$ cat src/rtl/dblock_rule_writer.sv
// rtl/dblock_rule_writer.sv - expands ternary rows into 32-entry truth tables and shifts them into a fractional-TCAM block
// Optional shadow row storage with per-row merge: define DBLOCK_RULE_WRITER_SHADOW_EN
module dblock_rule_writer #(
    parameter int KW_SIZE = 5,
    parameter int RD_SIZE = 32,
    parameter int GW      = 2
) (
    input  logic                  wclk,
    input  logic                  rst,
    input  logic                  req_valid,
    output logic                  req_ready,
    input  logic [GW-1:0]         req_group,
    input  logic [8*KW_SIZE-1:0]  req_value,
    input  logic [8*KW_SIZE-1:0]  req_mask,
    input  logic [7:0]            req_rvalid,
    input  logic [7:0]            req_rowsel,
    output logic [RD_SIZE/8-1:0]  we,
    output logic [7:0]            rules,
    output logic                  clr,
    output logic                  busy,
    output logic                  done,
    output logic                  done_err
);
    localparam int N_GROUPS = RD_SIZE / 8;
    localparam int RW       = 8 * KW_SIZE;
    localparam logic [KW_SIZE-1:0] KEY_FIRST = '1;

    typedef enum logic [1:0] {IDLE, SHIFT, DONE} state_t;

    state_t              state, state_n;
    logic [KW_SIZE-1:0]  cnt, cnt_n;
    logic [GW-1:0]       grp_q;
    logic                bad_q;
    logic [RW-1:0]       val_q, msk_q;
    logic [7:0]          rv_q;

    logic                accept, req_bad;
    logic [RW-1:0]       in_val, in_msk;
    logic [7:0]          in_rv;

    logic [GW-1:0]       src_grp;
    logic [RW-1:0]       src_val, src_msk;
    logic [7:0]          src_rv;
    logic [KW_SIZE-1:0]  key;
    logic                shifting;

    logic [N_GROUPS-1:0] we_n;
    logic [7:0]          rules_n;
    logic                clr_n, busy_n, done_n, done_err_n;

    // One truth-table entry per row for key k; masked bits never disqualify a match.
    function automatic logic [7:0] expand(input logic [RW-1:0] v, input logic [RW-1:0] m,
                                          input logic [7:0] rv, input logic [KW_SIZE-1:0] k);
        logic [7:0] res;
        for (int r = 0; r < 8; r++) begin
            res[r] = rv[r] & (((k ^ v[r*KW_SIZE +: KW_SIZE]) & ~m[r*KW_SIZE +: KW_SIZE]) == '0);
        end
        return res;
    endfunction

    assign req_ready = (state == IDLE) || (state == DONE);
    assign accept    = req_valid && req_ready;
    assign req_bad   = int'(req_group) >= N_GROUPS;

`ifdef DBLOCK_RULE_WRITER_SHADOW_EN
    logic [RW-1:0] sh_val [N_GROUPS];
    logic [RW-1:0] sh_msk [N_GROUPS];
    logic [7:0]    sh_rv  [N_GROUPS];
    logic [RW-1:0] sh_sel_val, sh_sel_msk;
    logic [7:0]    sh_sel_rv;

    // A bad group has no shadow copy, so unselected rows read as zero (never match).
    always_comb begin
        sh_sel_val = '0;
        sh_sel_msk = '0;
        sh_sel_rv  = '0;
        in_val     = '0;
        in_msk     = '0;
        in_rv      = '0;
        for (int g = 0; g < N_GROUPS; g++) begin
            if (int'(req_group) == g) begin
                sh_sel_val = sh_val[g];
                sh_sel_msk = sh_msk[g];
                sh_sel_rv  = sh_rv[g];
            end
        end
        for (int r = 0; r < 8; r++) begin
            in_val[r*KW_SIZE +: KW_SIZE] = req_rowsel[r] ? req_value[r*KW_SIZE +: KW_SIZE]
                                                         : sh_sel_val[r*KW_SIZE +: KW_SIZE];
            in_msk[r*KW_SIZE +: KW_SIZE] = req_rowsel[r] ? req_mask[r*KW_SIZE +: KW_SIZE]
                                                         : sh_sel_msk[r*KW_SIZE +: KW_SIZE];
            in_rv[r] = req_rowsel[r] ? req_rvalid[r] : sh_sel_rv[r];
        end
    end

    always_ff @(posedge wclk or posedge rst) begin
        if (rst) begin
            for (int g = 0; g < N_GROUPS; g++) begin
                sh_val[g] <= '0;
                sh_msk[g] <= '0;
                sh_rv[g]  <= '0;
            end
        end else if (accept && !req_bad) begin
            for (int g = 0; g < N_GROUPS; g++) begin
                if (int'(req_group) == g) begin
                    sh_val[g] <= in_val;
                    sh_msk[g] <= in_msk;
                    sh_rv[g]  <= in_rv;
                end
            end
        end
    end
`else
    logic unused_rowsel;
    assign unused_rowsel = ^req_rowsel;
    assign in_val = req_value;
    assign in_msk = req_mask;
    assign in_rv  = req_rvalid;
`endif

    // Outputs are computed one cycle ahead and registered; on acceptance the first
    // entry (key 31) comes straight from the merged request so SHIFT starts at T+1.
    always_comb begin
        state_n    = state;
        cnt_n      = cnt;
        shifting   = 1'b0;
        src_grp    = grp_q;
        src_val    = val_q;
        src_msk    = msk_q;
        src_rv     = rv_q;
        key        = cnt - 1'b1;
        we_n       = '0;
        rules_n    = '0;
        clr_n      = 1'b0;
        busy_n     = 1'b0;
        done_n     = 1'b0;
        done_err_n = 1'b0;
        case (state)
            IDLE, DONE: begin
                if (accept) begin
                    state_n  = SHIFT;
                    cnt_n    = KEY_FIRST;
                    src_grp  = req_group;
                    src_val  = in_val;
                    src_msk  = in_msk;
                    src_rv   = in_rv;
                    key      = KEY_FIRST;
                    shifting = 1'b1;
                end else begin
                    state_n = IDLE;
                end
            end
            SHIFT: begin
                if (cnt == '0) begin
                    state_n    = DONE;
                    cnt_n      = KEY_FIRST;
                    done_n     = 1'b1;
                    done_err_n = bad_q;
                end else begin
                    cnt_n    = cnt - 1'b1;
                    shifting = 1'b1;
                end
            end
            default: state_n = IDLE;
        endcase
        if (shifting) begin
            busy_n  = 1'b1;
            clr_n   = 1'b1;
            rules_n = expand(src_val, src_msk, src_rv, key);
            for (int g = 0; g < N_GROUPS; g++) begin
                we_n[g] = (int'(src_grp) == g);
            end
        end
    end

    always_ff @(posedge wclk or posedge rst) begin
        if (rst) begin
            state    <= IDLE;
            cnt      <= KEY_FIRST;
            grp_q    <= '0;
            bad_q    <= 1'b0;
            val_q    <= '0;
            msk_q    <= '0;
            rv_q     <= '0;
            we       <= '0;
            rules    <= '0;
            clr      <= 1'b0;
            busy     <= 1'b0;
            done     <= 1'b0;
            done_err <= 1'b0;
        end else begin
            state    <= state_n;
            cnt      <= cnt_n;
            we       <= we_n;
            rules    <= rules_n;
            clr      <= clr_n;
            busy     <= busy_n;
            done     <= done_n;
            done_err <= done_err_n;
            if (accept) begin
                grp_q <= req_group;
                bad_q <= req_bad;
                val_q <= in_val;
                msk_q <= in_msk;
                rv_q  <= in_rv;
            end
        end
    end
endmodule

$ cat config.mk
export PLATFORM = ihp-sg13g2
export DESIGN_NAME = dblock_rule_writer
export DESIGN_NICKNAME = d
export VERILOG_FILES = /design/src/rtl/dblock_rule_writer.sv
export SDC_FILE = /design/constraint.sdc
export NUM_CORES = 1
export LEC_CHECK = 0
export BUFFER_PORTS_ARGS = -buffer_cell sg13g2_buf_2
export CAP_MARGIN = 40
export CORE_UTILIZATION = 45
export DETAILED_ROUTE_END_ITERATION = 10
export PLACE_DENSITY_LB_ADDON = 0.1
export SLEW_MARGIN = 0
export SYNTH_ARGS = -nofsm -noshare
export SYNTH_HDL_FRONTEND = slang
export SYNTH_SLANG_ARGS = --single-unit
$ cat constraint.sdc
create_clock -name wclk -period 4.4 [get_ports wclk]
set_input_delay 0.44 -clock wclk [delete_from_list [all_inputs] [get_ports wclk]]
set_output_delay 0.44 -clock wclk [all_outputs]
set_load 0.02 [all_outputs]
==> results of run 1 <==
kinds of logic (layout without fill, tap and decap cells):
family / Yosys count / after routing / share of synthesized area
DFF: 111 / 111 / 0.570
muxes: 80 / 80 / 0.152
AOI/OAI and AO/OA: 53 / 53 / 0.0556
buffers and inverters: 47 / 193 / 0.0365
other: 1 / 1 / 0.000761
xor gates and xnor gates: 33 / 33 / 0.0502
and+or+nand+nor: 150 / 150 / 0.134
routing by layer:
| metal | GRT usage | up-vias | routed length (um) |
|---|---|---|---|
| Metal2 | 0.183 | 1634 | 9560 |
| Metal4 | 0 | 0 | 125 |
| Metal5 | 0 | - | 0 |
| Metal1 | - | 2001 | - |
| Metal3 | 0.125 | 30 | 8040 |
power groups by stage:
stage	registers, uW	clock network [uW]	logic, uW
global route	2230	867	1160
global placement	2200	0	1040
floorplan	2190	0	798
finish	2190	820	1050
CTS	2200	834	1060
detailed placement	2210	0	1060
path summary, 6_finish.rpt:
kind | startpoint | endpoint | cells after the start
worst min register to register | rv_q[6] | rv_q[6] | 2
worst min-delay path | rv_q[6] | rv_q[6] | 2
worst max-delay path | cnt[0] | rules[4] | 7
worst max register to register | cnt[0] | rules[4] | 7
max in group asynchronous | rst | rules[7] | 7
min in group asynchronous | rst | val_q[15] | 2
layout make-up:
class | instances | area (sq um)
inverter | 21 | 116
sequential | 111 | 5440
timing repair buffer | 154 | 1310
clock buffer | 17 | 749
multi-input combinational | 316 | 3740
clock inverter | 1 | 5.44
fill | 1130 | 9450
tie | 1 | 7.26
flip-flops by register name (all words and copies together), names as in the netlist:
signal / count
msk_q: 40
val_q: 40
rules: 8
rv_q: 8
cnt: 5
we: 4
grp_q: 2
state: 2
busy: 1
done: 1
worst register-to-register path: cells and delay by family (launching register included):
family	cells	stage delay, ns
buffers and inverters	2	0.53
muxes	1	0.22
and+or+nand+nor	2	0.30
AOI/OAI and AO/OA	1	0.16
DFF	1	0.29
xor gates and xnor gates	1	0.27
through the flow:
step | utilization | setup WS (ns)
3_5_place_dp | 0.510 | 2.25
3_3_place_gp | 0.510 | 2.24
6_report | 0.546 | 2.48
2_1_floorplan | - | 1.85
4_1_cts | 0.546 | 2.45
5_1_grt | 0.546 | 2.28
cell usage in the layout, fill, tap and decap left out:
cell               n
sg13g2_or2_1       9
sg13g2_tielo       1
sg13g2_nand2_1    21
sg13g2_xor2_1     18
sg13g2_a221oi_1    8
sg13g2_nand3_1     1
sg13g2_nand2b_1    9
sg13g2_inv_1      21
sg13g2_mux2_1     80
sg13g2_a21oi_1     2
sg13g2_dfrbpq_1  111
sg13g2_nand4_1     7
sg13g2_buf_8       1
sg13g2_nor4_1      2
sg13g2_nor3_1     22
sg13g2_xnor2_1    15
sg13g2_or4_1       7
sg13g2_o21ai_1    41
sg13g2_buf_1      46
sg13g2_buf_2     108
sg13g2_nor2_1     60
sg13g2_and4_1      2
sg13g2_a21o_1      1
sg13g2_buf_16     16
sg13g2_nor2b_1    10
sg13g2_inv_2       1
sg13g2_a22oi_1     1
==> results, run 1 <==
- For the worst setup path, the data required time is 4.55 ns.
- The pin count of the biggest net entering global routing is 17.
- The critical path's most frequent cell is sg13g2_buf_1.
- The count of state elements after synthesis is between 100 and 150.
- Gates resized during post-CTS repair numbered 0.
- The tree is rooted in a sg13g2_buf_8.
- The number of distinct library cells after synthesis is 27.
- The share of cells above drive strength 1 is 0.203.
- Dividing the detail-routed via count by the number of cells gives 5.90.
- The number of failing setup endpoints in the final timing report is 0.
- For this run, the number of Yosys warnings is 1.
- Summed over all instances, the cell type with the most area after synthesis is sg13g2_dfrbpq_1.
- Row generation in the floorplan step produced 38 rows.
- The die is between 150 and 200 um tall.
- The number of placed instances, taps included is about 600.
- After floorplanning, the core was sized to cover roughly 0.021 sq mm.
- CTS saw approximately 110 sinks.
- The source-to-sink clock delay at the later pin of the worst-skew pair is 0.30 ns.
- The most used flip-flop cell after synthesis is sg13g2_dfrbpq_1.
- The via count of the first global-routing pass is approximately 4,200.
- By startpoint and endpoint, the worst setup path is classified as reg -> reg.
- The count of cells in the finished layout, fillers not included, comes to 621.
- The summed instance area of the synthesized netlist is approximately 0.0095 sq mm.
- The min-delay analysis places its worst path in the category reg -> reg.
- After detailed routing, the average wire length per cell comes to between 20 and 30 um.
- In this run the remaining antenna-violating nets after routing total 0.
- Across the VDD grid, the largest voltage drop is 1.80 mV.
- Input and output buffers added on the ports amount to between 100 and 150.
- Measured along the x axis, the die boundary spans 181 um.
- Of the total power, registers draw 0.540.
- The number of max-slew violations in the final report is 0.
- The number of antenna diodes in the final layout is 0.
- Clock-pin slew was measured on the worst setup and hold paths at about 0.030 ns.
- The TritonCTS clock tree is built.
- By area the synthesized netlist is led by sg13g2_dfrbpq_1, sg13g2_mux2_1, sg13g2_nor2_1.
- The critical path goes through buf_1 > nand2_1 > xor2_1 > buf_1 > mux2_1 > or4_1 > a221oi_1.
- The final non-filler cell area is about 0.011 sq mm.
- The top cell family by delay on the critical path is buffers and inverters.
- The number of remaining DRC errors is 0.
- For this run, the register share of the synthesized area comes to 0.570.
- Summed over all nets, the switching power comes to 922 uW.
- The total power consumption of the routed design is a little over 4000 uW.
- Static timing analysis puts the maximum clock frequency at between 500 and 600 MHz.
- The estimated wirelength of the detail-placed design is between 10,000 and 15,000 um.
- Setup repair after global routing left no endpoint under its margin.
- The first global-routing pass estimated around 28,000 um of wire.
- Once the clock tree was built, the setup fixing pass inserted 0 buffers.
- The quantity of hold-fixing buffers added after cts is 0.
- The element type at the critical path start is a flop.
- By instance count, the leading cell after synthesis is sg13g2_dfrbpq_1.
- Across the run, the number of max-cap violations was 0.
- At the pin with the least slew margin, the transition time is 0.782 ns.
- The slack of the worst reg-to-reg path is around 2.5 ns.
- After technology mapping, the gate count stands at approximately 480.
- The count of inserted tapcells is 0.
- The count of boundary I/O pins is 118.
- Clock skew on the completed layout was measured at ~0.0074 ns.
- The total overflow reported by the global router is 0.
- The initial core utilization is 0.458.
- Headroom to the max-slew limit came out at 0.688.
- The number of clock buffers inserted by TritonCTS is 17.
- The detailed-routing iteration count for the pre-antenna-repair pass is 4.
- Relative to the synthesized area, the layout overhead comes to 19.3%.
- The clock network power share is 0.202.
- The number of buffer and inverter instances along the worst setup path is 2.
- For this run, the total global-route usage over all layers was measured as 0.0754.
- The number of nets in the synthesized netlist is around 580.
- The post-layout net count is slightly above 700.
- The share of synthesized area in the top cell type comes to 0.570.
- Sorting the synthesized cells by how often they occur yields sg13g2_dfrbpq_1, sg13g2_mux2_1, sg13g2_nor2_1, sg13g2_o21ai_1, sg13g2_nor3_1.
- The highest fanout seen on the critical path is 7.
- A synthesized cell averages 20.1 sq um.
- Routability-driven placement finished with a final weighted congestion of ~0.52.
- The count of final hold-check violations is 0.
- The internal power is 3140 uW.
- STA classifies the critical path endpoint as a flop.
- The final route contains between 3,000 and 4,000 vias.
- The max-fanout violation count is 1.
- The final setup TNS is 0 ns.
- The final layout contains routed wiring with a total length of 17,700 um.
- The die footprint is around 0.033 sq mm.
- The final-layout worst hold slack is 0.287 ns.
- The highest-delay cell along the critical path is sg13g2_buf_1.
- The clock period minus worst slack is roughly 1.9 ns.
- The checks that failed: max-fanout violations.
- The first routing iteration left around 130 violations.
- The cell area reported after detailed placement is around 0.011 sq mm.
- The number of antenna violations at the first check in global routing came to 0.
- The final cycle utilization of the critical path is 0.437.
- For the worst setup path, the data arrival time is roughly 2.1 ns.
- The maximum clock insertion buffer count is 2.
- Of the total power, combinational logic draws 0.258.
- The peak per-stage delay on the critical path is 0.30 ns.
- Of the total power, the share spent switching nets is 0.227.
- The cell leakage power is between 0.6 and 0.7 uW.
- The power per unit of standard cell area is around 360 mW/mm^2.
- The flow ran to the end, but the final reports show violations.
- The H-tree generated during clock tree synthesis spans 4 levels.
Note: power is estimated with default switching activity, not from simulation.
==> run 2: changes to the inputs <==
Clock period 4.4 ns to 2 ns, I/O delays scaled along.
==> results, run 2 (synthesized netlist as in run 1, its figures left out) <==
- The setup path with the least slack is of type reg -> reg.
- The core footprint was 0.0208 sq mm (unchanged).
- The CTS clock-pin slew for the worst setup and hold paths is 0.03 ns (about the same).
- The total overflow reported by the global router is 0 (unchanged).
- The flow ran to the end, but the final reports show violations.
- The path class of the tightest hold or removal check is in -> reg.
- The register share of total power came to 0.540 (about the same).
- The number of max-slew violations in the final report is 0 (unchanged).
- The routed length per instance is 28.4 um (-0.51%).
- The synthesis-to-layout area growth is 19.9%.
- The number of max-cap violations is 0 (unchanged).
- The initial core utilization was 0.458 (unchanged).
- The cell leakage power is 0.656 uW (-1.3%).
- The number of sinks handled by clock tree synthesis was 111 (unchanged).
- The average vias per placed instance was 5.91 (+0.21%).
- The highest fanout seen on the critical path came to 8 (+1).
- The post-layout net count came to 729 (+0.83%).
- The source-to-sink clock delay at the later pin of the worst-skew pair came to 0.29 ns (about the same).
- The power per unit of standard cell area is 783 mW/mm^2 (+120%).
- The number of buffer and inverter instances along the worst setup path is 0 (-2).
- The number of port buffers is 108 (unchanged).
- The cell family contributing the most delay on the critical path is XOR/XNOR gates.
- The worst setup path is captured at a flop.
- The quantity of hold-fixing buffers added after cts is 0 (unchanged).
- The weighted congestion reported at the end of routability-driven placement is 0.510 (-2.2%).
- The overall die width is 181 um (unchanged).
- The worst-case setup margin in the final layout is 0.394 ns (-2.08 ns).
- The final setup TNS is 0 ns (unchanged).
- The fill cell instance count of the final layout is 1,148 (+1.6%).
- The number of clock buffers inserted by TritonCTS is 17 (unchanged).
- The worst hold path begins at req_mask[38].
- The number of antenna violations at the first check in global routing came to 0 (unchanged).
- The arrival time of data at the critical path endpoint is 1.78 ns (-0.30 ns).
- Among the stages of the critical path, the cell type that occurs most often is sg13g2_and4_1.
- The element type at the critical path start is a flop.
- The transition time at the pin with the least slew margin was 0.684 ns (-0.0981 ns).
- The minimum setup slack after placement is 0.346 ns (-1.90 ns).
- The via count of the first global-routing pass is 4,129 (-0.53%).
- The headroom to the max-slew limit is 0.727 (+0.0391).
- The post-CTS resize count is 0 (unchanged).
- The internal power was 6930 uW (+120%).
- The clock period minus worst slack came to 1.61 ns (-0.317 ns).
- The count of final hold-check violations is 0 (unchanged).
- The leading cell type in the layout, fill and taps excluded is sg13g2_buf_2.
- The global router's overall resource usage was 0.0746 (-0.000806).
- The library cell used as clock root buffer is sg13g2_buf_8.
- The die boundary height is 181 um (unchanged).
- The startpoint of the most critical register-to-register path is cnt[3].
- The first-pass GRT wire length was 27,700 um (-0.44%).
- The number of failing setup endpoints in the final timing report is 0 (unchanged).
- The switching share of power came to 0.226 (-0.000798).
- The residual antenna-violating net count after detailed routing was 0 (unchanged).
- Setup repair after global routing left no endpoint under its margin.
- The maximum clock insertion buffer count is 2 (unchanged).
- The violation count after the first detailed-routing iteration is 124 (-2.4%).
- The H-tree depth is 4 (unchanged).
- The worst clock skew is 0.00319 ns (-0.00421 ns).
- Traced cell by cell, the critical path runs through and4_1 > xnor2_1 > xor2_1 > a21oi_1 > and4_1.
- The maximum ir drop on the vdd rail is 21.4 mV (+1100%).
- The max-fanout violation count is 1 (unchanged).
- The clock network power share is 0.201 (about the same).
- The net switching power figure is 2020 uW (+120%).
- The count of boundary I/O pins is 118 (unchanged).
- The number of placement rows is 38 (unchanged).
- The endpoint required time on the critical path is 2.17 ns (-2.38 ns).
- The maximum clock rate is 623 MHz (+20%).
- The non-filler instance count after layout was 627 (+0.97%).
- The cell depth of the worst min-delay path is 3 (+1).
- The count of inserted tapcells was 0 (unchanged).
- The worst register-to-register path ends at rules[0].
- The peak per-stage delay on the critical path is 0.55 ns (+0.25 ns).
- TritonCTS built the clock tree.
- The diode insertion count for antenna repair is 0 (unchanged).
- The combinational fraction of design power is 0.260 (+0.002).
- The detailed-route wire length is 17,800 um (+0.45%).
- The pin count of the biggest net entering global routing came to 17 (unchanged).
- The final cycle utilization of the critical path is 0.803 (+0.366).
- The number of cells on the worst reg-to-reg path is 5 (-2).
- The slack of the worst reg-to-reg path came to 0.39 ns (-2.08 ns).
- The estimated wirelength of the detail-placed design is 14,400 um (+3.1%).
- The checks that failed: max-fanout violations.
- The number of placed instances, taps included is 609 (+1.0%).
- The share of cells above drive strength 1 is 0.214 (+0.0108).
- The die footprint is 0.0326 sq mm (unchanged).
- The number of buffers inserted by post-CTS setup repair came to 0 (unchanged).
- The detailed-routing iteration count for the pre-antenna-repair pass was 4 (unchanged).
- The number of remaining DRC errors was 0 (unchanged).
- For hold timing, the worst endpoint is msk_q[38].
- The highest-delay cell along the critical path is sg13g2_xnor2_1.
- The largest registers in the layout are msk_q x40, val_q x40.
- The end-of-flow core utilization was 0.549 (+0.00279).
- The top cell types in the final layout, fill and taps aside, are sg13g2_buf_2, sg13g2_dfrbpq_1, sg13g2_mux2_1, sg13g2_nor2_1, sg13g2_buf_1.
- The via count is 3,708 (+1.2%).
[run 2: metrics by stage]
step	total power [uW]	hold WS [ns]	area, sq um
6_report	8950	0.0770	11400
5_1_grt	9410	0.0701	11400
4_1_cts	9030	0.0592	11400
3_5_place_dp	7220	0.283	10700
3_3_place_gp	7150	0.275	10700
2_1_floorplan	6560	0.266	9530
[run 2: area by class of cell]
cell class | count | area [sq um] | share of cell area
clock inverters | 1 | 5.44 | 0.000476
tie cells | 1 | 7.26 | 0.000635
clock buffers | 17 | 749 | 0.0656
inverters | 21 | 118 | 0.0103
flip-flops and latches | 111 | 5440 | 0.476
multi-input cells | 316 | 3740 | 0.327
repair buffers | 160 | 1370 | 0.120
[run 2: power groups by stage]
stage          Combinational, uW  Sequential, uW  Clock [uW]
6_report                    2330            4830        1800
5_1_grt                     2590            4920        1890
4_1_cts                     2360            4840        1830
3_5_place_dp                2350            4870           0
3_3_place_gp                2310            4840           0
2_1_floorplan               1750            4800           0
[run 2: metal layers]
metal   global-route usage  wire length (um)
Metal2               0.181              9340
Metal3               0.123              8320
Metal4                   0               153
Metal5                   0                 0
[run 2: worst reg2reg max path, delay by kind of cell (launching register included)]
kind / cells / stage delay [ns]
AND/OR/NAND/NOR: 2 / 0.40
AO/OA/AOI/OAI: 1 / 0.10
XOR/XNOR: 2 / 0.74
flip-flops: 1 / 0.26
[run 2: worst max path at each step]
stage / depth (start not counted) / start / slack [ns] / to
global route: 7 / cnt[0] / 0.21 / rules[3]
floorplan: 1 / rst / 0.62 / busy
detailed placement: 5 / cnt[3] / 0.35 / rules[5]
global placement: 5 / cnt[3] / 0.39 / rules[0]
CTS: 5 / cnt[3] / 0.36 / rules[0]
finish: 5 / cnt[3] / 0.39 / rules[0]
